`config.mk`:
```
export PLATFORM = ihp-sg13g2
export DESIGN_NAME = switch_cfg_tx
export DESIGN_NICKNAME = d
export VERILOG_FILES = /design/src/rtl/switch_cfg_tx.sv
export SDC_FILE = /design/constraint.sdc
export NUM_CORES = 1
export LEC_CHECK = 0
export ABC_AREA = 1
export BUFFER_PORTS_ARGS = -buffer_cell sg13g2_buf_4
export CORE_ASPECT_RATIO = 1.75
export CORE_UTILIZATION = 45
export DETAILED_ROUTE_END_ITERATION = 10
export PLACE_DENSITY = 0.69
export SKIP_LAST_GASP = 1
export SYNTH_ARGS = -nofsm -noshare
export SYNTH_HDL_FRONTEND = slang
export SYNTH_SLANG_ARGS = --single-unit
```
`constraint.sdc`:
```
create_clock -name clk -period 1.2 [get_ports clk]
set_clock_uncertainty 0.05 [all_clocks]
set_input_delay 0.24 -clock clk [delete_from_list [all_inputs] [get_ports clk]]
set_output_delay 0.24 -clock clk [all_outputs]
set_load 0.1 [all_outputs]
```
`src/rtl/switch_cfg_tx.sv`:
```
// rtl/switch_cfg_tx.sv - credit-gated switch route-entry config flit transmitter with request FIFO
// Optional broadcast expansion of dest 5'h1F is enabled by defining SWITCH_CFG_TX_BCAST_EN.
module switch_cfg_tx #(
    parameter int NODE        = 1,
    parameter int FIFO_DEPTH  = 4,
    parameter int CREDITS     = 4,
    parameter int TOTAL_NODES = 4
) (
    input  logic        clk,
    input  logic        rst,
    input  logic        cfg_valid,
    output logic        cfg_ready,
    input  logic [4:0]  cfg_dest,
    input  logic [7:0]  cfg_addr,
    input  logic [14:0] cfg_data,
    output logic        out_valid,
    input  logic        out_ready,
    output logic [3:0]  out_id,
    output logic [4:0]  out_req,
    output logic [31:0] out_payload,
    input  logic        credit_return,
    output logic        busy
);
    localparam int          AW             = $clog2(FIFO_DEPTH);
    localparam logic [AW:0] FULL_COUNT     = (AW+1)'(FIFO_DEPTH);
    localparam logic [3:0]  CRED_MAX       = 4'(CREDITS);
    localparam logic [4:0]  LAST_NODE      = 5'(TOTAL_NODES - 1);
    localparam logic [3:0]  FMT_SWITCH_CFG = 4'h5;
`ifdef SWITCH_CFG_TX_BCAST_EN
    localparam bit BCAST_EN = 1'b1;
`else
    localparam bit BCAST_EN = 1'b0;
`endif

    typedef enum logic [1:0] {IDLE, LOAD, SEND} state_t;

    state_t            state_q, state_d;
    logic [27:0]       mem_q [FIFO_DEPTH];
    logic [AW-1:0]     wr_ptr_q, rd_ptr_q;
    logic [AW:0]       count_q;
    logic [3:0]        credits_q;
    logic [3:0]        id_q;
    logic [31:0]       payload_q;
    logic [4:0]        bidx_q;
    logic              push, pop, load, flit_accept, pending, is_bcast, last;
    logic [4:0]        head_dest, flit_dest;
    logic [7:0]        head_addr;
    logic [14:0]       head_data;

    assign cfg_ready   = (count_q != FULL_COUNT);
    assign push        = cfg_valid && cfg_ready;
    assign pending     = (count_q != '0) || push;
    assign {head_dest, head_addr, head_data} = mem_q[rd_ptr_q];

    // A broadcast entry stays at the FIFO head until its last expanded flit is loaded.
    assign is_bcast  = BCAST_EN && (head_dest == 5'h1F);
    assign flit_dest = is_bcast ? bidx_q : head_dest;
    assign last      = !is_bcast || (bidx_q == LAST_NODE);

    always_ff @(posedge clk) begin
        if (rst) state_q <= IDLE;
        else     state_q <= state_d;
    end

    always_comb begin
        state_d = state_q;
        case (state_q)
            IDLE: if (pending) state_d = LOAD;
            LOAD: if (credits_q != '0) state_d = SEND;
            SEND: if (out_ready) state_d = pending ? LOAD : IDLE;
            default: state_d = IDLE;
        endcase
    end

    always_comb begin
        out_valid   = (state_q == SEND);
        load        = (state_q == LOAD) && (credits_q != '0);
        pop         = load && last;
        flit_accept = out_valid && out_ready;
    end

    always_ff @(posedge clk) begin
        if (push) mem_q[wr_ptr_q] <= {cfg_dest, cfg_addr, cfg_data};
    end

    always_ff @(posedge clk) begin
        if (rst) begin
            wr_ptr_q <= '0;
            rd_ptr_q <= '0;
            count_q  <= '0;
        end else begin
            if (push) wr_ptr_q <= wr_ptr_q + 1'b1;
            if (pop)  rd_ptr_q <= rd_ptr_q + 1'b1;
            if (push && !pop)      count_q <= count_q + 1'b1;
            else if (pop && !push) count_q <= count_q - 1'b1;
        end
    end

    always_ff @(posedge clk) begin
        if (rst) begin
            credits_q <= CRED_MAX;
        end else if (load && !credit_return) begin
            credits_q <= credits_q - 1'b1;
        end else if (!load && credit_return && credits_q < CRED_MAX) begin
            credits_q <= credits_q + 1'b1;
        end
    end

    always_ff @(posedge clk) begin
        if (rst) begin
            payload_q <= '0;
            bidx_q    <= '0;
            id_q      <= '0;
        end else begin
            if (load) begin
                payload_q <= {FMT_SWITCH_CFG, flit_dest, head_data[14:7], head_addr, head_data[6:0]};
                bidx_q    <= last ? 5'd0 : bidx_q + 5'd1;
            end
            if (flit_accept) id_q <= id_q + 4'd1;
        end
    end

    assign out_id      = id_q;
    assign out_req     = 5'(NODE);
    assign out_payload = payload_q;
    assign busy        = (count_q != '0) || out_valid;
endmodule

```
==> results of run 1 <==
state kept, by name (all words and copies together) (netlist names):
register / count
wr_ptr_q: 2
mem_q: 112
out_id: 4
credits_q: 4
count_q: 3
out_payload: 29
rd_ptr_q: 2
state_q: 2
power by group through the flow:
stage / clock network [µW] / registers, µW / logic, µW
global placement: 0 / 10300 / 4270
CTS: 5740 / 10200 / 4440
global route: 6010 / 10400 / 5340
finish: 5700 / 10300 / 4920
detailed placement: 0 / 10300 / 4360
floorplan: 0 / 11000 / 2350
Yosys cell counts (2+ instances only):
| cell | n | area [µm²] |
|---|---|---|
| sg13g2_dfrbpq_1 | 158 | 7740 |
| sg13g2_nor2_2 | 3 | 32.66 |
| sg13g2_xor2_1 | 2 | 29.03 |
| sg13g2_nand2_1 | 127 | 921.7 |
| sg13g2_nand2b_1 | 28 | 254.0 |
| sg13g2_nor2_1 | 10 | 72.58 |
| sg13g2_buf_8 | 5 | 117.9 |
| sg13g2_xnor2_1 | 2 | 29.03 |
| sg13g2_nor3_1 | 8 | 72.58 |
| sg13g2_buf_1 | 26 | 188.7 |
| sg13g2_nor2b_1 | 3 | 27.22 |
| sg13g2_buf_2 | 20 | 181.4 |
| sg13g2_nand3_1 | 7 | 63.50 |
| sg13g2_buf_4 | 8 | 116.1 |
| sg13g2_o21ai_1 | 149 | 1352 |
| sg13g2_nand2_2 | 5 | 54.43 |
| sg13g2_mux2_1 | 28 | 508.0 |
| sg13g2_inv_1 | 79 | 430.0 |
| sg13g2_a22oi_1 | 28 | 303.8 |
| sg13g2_a21oi_1 | 69 | 626.0 |
per-layer routing:
metal | vias up | track usage, %
Metal5 | - | 0
Metal2 | 2697 | 19.47
Metal1 | 3272 | -
Metal4 | 0 | 0.03066
Metal3 | 90 | 11.24
what timing repair did:
item,in CTS,in global routing
hold buffers,2,4
hold endpoints to repair,3,9
pin swaps,2,19
setup endpoints to repair,3,124
setup buffers,4,49
gates resized for setup,3,111
gates cloned,0,0
through the flow:
stage	util (%)	area, µm²	worst slack [ns]	hold slack [ns]
2_1_floorplan	-	14390	-0.1926	0.2144
3_3_place_gp	54.67	15740	0.04058	0.2230
3_5_place_dp	54.67	15740	0.02691	0.2289
4_1_cts	60.14	17320	-0.02263	0.03995
5_1_grt	64.79	18660	-0.1263	0.006079
6_report	64.79	18660	-0.03363	0.06151
cell type report:
class,instances,area [µm²],area share [%]
Clock inverter,2,10.89,0.05835
Inverter,80,450.0,2.412
Clock buffer,49,1504,8.062
Sequential cell,158,7746,41.52
Tie cell,165,1198,6.418
Multi-Input combinational cell,473,4474,23.98
Timing Repair Buffer,217,3275,17.55
worst paths after layout:
path / from / to / slack, ns
worst min register to register: mem_q[3][10] / mem_q[3][10] / 0.23
worst max register to register: count_q[0] / mem_q[0][15] / -0.03
worst min-delay path: cfg_data[14] / mem_q[2][14] / 0.06
worst max-delay path: count_q[0] / mem_q[0][15] / -0.03
critical path, delay by kind of cell, from the launching register on:
kind | cells | cell delay, ns
flip-flops | 1 | 0.19
AO/OA/AOI/OAI | 2 | 0.15
AND/OR/NAND/NOR | 3 | 0.22
buffers and inverters | 5 | 0.49
cell families after synthesis:
kind of cell              after synthesis  synth area share (%)
and+or+nand+nor                       193                 11.55
muxes                                  28                 3.850
DFF                                   158                 58.65
other                                   2                0.1100
AOI/OAI and AO/OA                     248                 17.51
xor gates and xnor gates                4                0.4400
buffers and inverters                 139                 7.892
==> flow_summary.json, run 1 <==
{
  "p_per_area_mw_per_mm2": 1119,
  "min_path_cells": 3,
  "postSynthRegisterBits": 158,
  "critical_path.cell_chain": "nor2_2 -> buf_2 -> a21oi_2 -> nand3_1 -> buf_4 -> buf_16 -> buf_16 -> buf_1 -> nand2_1 -> o21ai_1",
  "ant_nets": 0,
  "ys_flop_type": "sg13g2_dfrbpq_1",
  "outcome": "finished with violations",
  "p_sw_uw": 5227,
  "avgSynthCellArea_um2": 17.10,
  "grt_pass1_vias": 5929,
  "fin_crit_ns": 1.234,
  "die_x_um": 164.5,
  "grt_usage_pct": 7.507,
  "portBuffers": 69,
  "detail_route_metal3_wl_mm": 9.827,
  "crit_arrival_ns": 1.43,
  "final-setup-viol-count": 13,
  "inserted_clock_buffers": 49,
  "swShare_pct": 25.03,
  "holdCritPathClass": "primary input to flop",
  "grt_max_degree": 17,
  "slew_headroom_pct": 92.26,
  "yosys_warnings": 4,
  "cts_tree": "built",
  "global_route_wire_length_before_repair_mm": 37.48,
  "initial_core_util_pct": 45.83,
  "dr_total_vias": 6059,
  "antenna_violations_before_repair": 0,
  "inserted_tap_cell_count": 0,
  "clk_root_buffer_cell": "sg13g2_buf_8",
  "finalSetupTns_ns": -0.2395,
  "crit_slowest_cell": "sg13g2_dfrbpq_2",
  "clk_transition_reported_paths_ns": 0.03,
  "max_cap_viol_count": 0,
  "drtIter0Drc": 231,
  "final_critical_path_setup_slack_ns": -0.03363,
  "core.rowCount": 59,
  "violations": "max-fanout violations, negative setup slack",
  "syn_inst": 772,
  "cts_num_sinks": 158,
  "total_number_of_h_tree_levels": 5,
  "drv_slew": 0,
  "total_leakage_power_uw": 0.7874,
  "timing.setup.critical_path_class": "flop to flop",
  "total_power_uw": 20880,
  "die-area_mm2": 0.04301,
  "layout_worst_path_cycle_share_pct": 102.8,
  "tightest_slew_ns": 0.1942,
  "post_route_cells_drive_above_1_share_pct": 19.76,
  "wire_per_inst_um": 21.83,
  "cts-root-to-sink-buffers": 3,
  "finalHoldViolCount": 0,
  "timing.critical_path.to_type": "flop",
  "crit_top_cell": "sg13g2_buf_16",
  "hpwl_mm": 17.41,
  "crit_fanout": 8,
  "cp_data_required_time_ns": 1.39,
  "drcViolationCount": 0,
  "pwr-share-comb_pct": 23.6,
  "synth.distinct_cells": 27,
  "fp.coreArea_mm2": 0.02880,
  "mostFrequentLayoutCell": "sg13g2_tiehi",
  "seq_power_share_pct": 49.1,
  "worst_skew_pair.late_latency_ns": 0.38,
  "mappedNetlistArea_mm2": 0.01320,
  "die_height_um": 261.6,
  "detailroute.wirelength.metal4_um": 537,
  "pin_count": 77,
  "detail_route.wirelength_mm": 24.97,
  "wl_metal2_mm": 14.61,
  "rsz0062_at_grt": "true",
  "routabilityCongestion": 0.4708,
  "globalRoute.totalOverflow": 0,
  "r2r_cells": 10,
  "place.detailed.instances": 1039,
  "drv_fanout": 1,
  "clock_power_share_pct": 27.3,
  "max_stage_delay_ns": 0.19,
  "clock.fmax_ghz": 0.8106,
  "p_int_uw": 15650,
  "antennaDiodeCount": 0,
  "highest-signal-layer": "Metal4",
  "synth_seq_area_share_pct": 58.65,
  "most-common-layout-cells": "159 x sg13g2_tiehi, 155 x sg13g2_dfrbpq_1, 149 x sg13g2_o21ai_1, 115 x sg13g2_nand2_1, 77 x sg13g2_buf_4",
  "startpoint_type": "flop",
  "n_fill_cell": 1383,
  "final-instance-count-excl-fill": 1144,
  "design.final.nets": 1177,
  "detail_route.vias_per_cell": 5.296,
  "area_delta_synth_final_pct": 41.37,
  "vdd.ir_drop.worst_v": 0.01272,
  "drt_pre_antenna_iters": 4
}
(Power assumes the default switching activity.)
==> inputs of run 2 (changes only) <==
--- a/config.mk
+++ b/config.mk
@@ -10,7 +10,8 @@
 export CORE_ASPECT_RATIO = 1.75
 export CORE_UTILIZATION = 45
 export DETAILED_ROUTE_END_ITERATION = 10
-export PLACE_DENSITY = 0.69
+export PLACE_DENSITY_LB_ADDON = 0.05
+export SETUP_SLACK_MARGIN = 0.5
 export SKIP_LAST_GASP = 1
 export SYNTH_ARGS = -nofsm -noshare
 export SYNTH_HDL_FRONTEND = slang
==> run 2 against run 1 <==
- the run still ends with max-fanout violations, negative setup slack unresolved
- die area did not move
- sequential share of layout area fell by 4.0 points
- register-to-register slack improved by 0.06 ns
- critical path depth fell by 6
- via count rose by 3.1%
- non-clock buffer count rose by 35
- critical path type is now flop to output port
- largest cell class unchanged
==> flow_summary.json, run 2 (synthesized netlist as in run 1, its figures left out) <==
{
  "holdCritPathClass": "primary input to flop",
  "crit_fanout": 2,
  "seq_power_share_pct": 46.4,
  "grt_usage_pct": 8.550,
  "worst_skew_pair.late_latency_ns": 0.37,
  "path_depth": 4,
  "drcViolationCount": 0,
  "hpwl_mm": 18.54,
  "cp_num_buf_inv": 2,
  "clock_power_share_pct": 25.9,
  "die-area_mm2": 0.04301,
  "cp_data_required_time_ns": 0.91,
  "post_route_cells_drive_above_1_share_pct": 28.28,
  "vdd.ir_drop.worst_v": 0.07954,
  "final-instance-count-excl-fill": 1188,
  "area_delta_synth_final_pct": 57.70,
  "fp.coreArea_mm2": 0.02880,
  "grt_max_degree": 17,
  "post_placement_cell_area_mm2": 0.01603,
  "finalHoldViolCount": 0,
  "worst_hold_path.endpoint": "state_q[0]",
  "drtIter0Drc": 378,
  "clk_root_buffer_cell": "sg13g2_buf_8",
  "dr_total_vias": 6245,
  "most-common-layout-cells": "159 x sg13g2_tiehi, 149 x sg13g2_o21ai_1, 116 x sg13g2_dfrbpq_1, 96 x sg13g2_buf_1, 83 x sg13g2_nand2_1",
  "fin_crit_ns": 1.301,
  "p_sw_uw": 5649,
  "antennaDiodeCount": 0,
  "timing.critical_path.max_delay_family": "simple AND/OR/NAND/NOR gates",
  "die_height_um": 261.6,
  "inserted_clock_buffers": 49,
  "crit_slowest_cell": "sg13g2_dfrbpq_2",
  "detail_route.vias_per_cell": 5.257,
  "n_fill_cell": 1239,
  "crit_arrival_ns": 1.01,
  "largest_reg_flops": 112,
  "violations": "max-fanout violations, negative setup slack",
  "routabilityCongestion": 0.4823,
  "final-setup-viol-count": 2,
  "critical_path.cell_chain": "nor2b_2 -> buf_2 -> nand3b_1 -> buf_8",
  "initial_core_util_pct": 45.83,
  "cts-root-to-sink-buffers": 3,
  "timing.critical_path.to_type": "output port",
  "ff2ff_setup_slack_ns": 0.03,
  "mostFrequentLayoutCell": "sg13g2_tiehi",
  "wire_per_inst_um": 22.82,
  "final_critical_path_setup_slack_ns": -0.1009,
  "registers.top_by_ff_count": "mem_q",
  "holdCritStartpoint": "out_ready",
  "p_int_uw": 16930,
  "global_route_wire_length_before_repair_mm": 42.60,
  "min_path_cells": 3,
  "layout.cell_area.non_filler_mm2": 0.02081,
  "antenna_violations_before_repair": 0,
  "portBuffers": 69,
  "cts_tree": "built",
  "drt_pre_antenna_iters": 4,
  "swShare_pct": 25.02,
  "design.final.nets": 1212,
  "cts_num_sinks": 158,
  "total_number_of_h_tree_levels": 5,
  "inserted_tap_cell_count": 0,
  "finalSetupTns_ns": -0.1723,
  "pin_count": 77,
  "layout_worst_path_cycle_share_pct": 108.4,
  "core.rowCount": 59,
  "seqCellArea_mm2": 0.007816,
  "clk_transition_reported_paths_ns": 0.03,
  "multiInputGateArea_mm2": 0.004659,
  "startpoint_type": "flop",
  "crit-reg2reg-capture": "mem_q[3][2]",
  "outcome": "finished with violations",
  "drv_fanout": 1,
  "clock.fmax_ghz": 0.7687,
  "grt_pass1_vias": 6518,
  "timing.setup.critical_path_class": "flop to output port",
  "p_per_area_mw_per_mm2": 1085,
  "place.detailed.instances": 1034,
  "rsz0062_at_grt": "true",
  "globalRoute.totalOverflow": 0,
  "drv_slew": 0,
  "r2r_cells": 9,
  "total_leakage_power_uw": 0.7222,
  "pwr-share-comb_pct": 27.7,
  "max_cap_viol_count": 0,
  "detail_route.wirelength_mm": 27.11,
  "crit-reg2reg-launch": "count_q[0]",
  "tightest_slew_ns": 0.2460,
  "die_x_um": 164.5,
  "max_stage_delay_ns": 0.18,
  "slew_headroom_pct": 90.19,
  "ant_nets": 0
}
==> run 2: cell types whose count changed in the layout (fill, tap and decap cells not counted), moves of 5 or more <==
cell and delta:
sg13g2_buf_1 +25, sg13g2_nand2_1 -32, sg13g2_nand2_2 +32, sg13g2_buf_2 +5, sg13g2_dfrbpq_1 -39, sg13g2_buf_16 +43, sg13g2_dfrbpq_2 +39, sg13g2_buf_4 -39
sg13g2_buf_8 +14
==> run 2: final cells by class <==
| type | instances | share of cell area, % |
|---|---|---|
| Clock inverter | 2 | 0.05231 |
| Sequential cell | 158 | 37.56 |
| Timing Repair Buffer | 252 | 24.44 |
| Multi-Input combinational cell | 473 | 22.39 |
| Inverter | 80 | 2.275 |
| Clock buffer | 58 | 7.541 |
| Tie cell | 165 | 5.754 |
==> run 2: worst max-delay path by stage <==
stage                           from           end  slack (ns)
after floorplan           state_q[1]          busy       -0.19
after global placement     cfg_valid  mem_q[1][14]        0.06
after CTS                 state_q[1]          busy        -0.1
final                     state_q[1]          busy       -0.10
after global routing      state_q[1]          busy       -0.16
after detailed placement   cfg_valid  mem_q[1][24]        0.03
==> run 2: stage by stage <==
step           worst slack [ns]  hold WS (ns)  power, µW  utilization, %
6_report                -0.1009       0.04405      22580           72.28
3_3_place_gp            0.06100        0.2217      14780           55.66
3_5_place_dp            0.02942        0.2271      14920           55.66
2_1_floorplan           -0.1911        0.2143      13830               -
5_1_grt                 -0.1635       0.02424      23500           72.28
4_1_cts                -0.09972      0.005516      22290           70.70
==> run 2: routing by layer <==
metal   up-vias  GRT usage (%)  routed length, µm
Metal1     3346              -                  -
Metal2     2790          23.75              16400
Metal3      107          11.53               9958
Metal4        2        0.03066                748
Metal5        -              0                  1
==> run 2: worst reg2reg max path, stage delays in order, from the launching register on <==
cell and delay [ns]:
sg13g2_dfrbpq_2 0.19, sg13g2_nor2_2 0.05, sg13g2_buf_1 0.08, sg13g2_a21oi_2 0.11, sg13g2_inv_2 0.05, sg13g2_nor2_2 0.08, sg13g2_nand2_2 0.12, sg13g2_buf_8 0.13
sg13g2_buf_1 0.08, sg13g2_o21ai_1 0.10
==> run 2: what timing repair did <==
item	in CTS	in global routing
resized for setup	203	29
endpoints found under the hold margin	3	1
hold buffers	1	1
setup buffers	71	21
setup endpoints to repair	195	195
pin swaps	22	15
==> run 2: power by group through the flow <==
stage,clock network [µW],logic [µW],registers [µW]
2_1_floorplan,0,2730,11100
3_3_place_gp,0,4420,10400
3_5_place_dp,0,4500,10400
4_1_cts,5930,5890,10500
5_1_grt,6190,6690,10600
6_report,5850,6240,10500
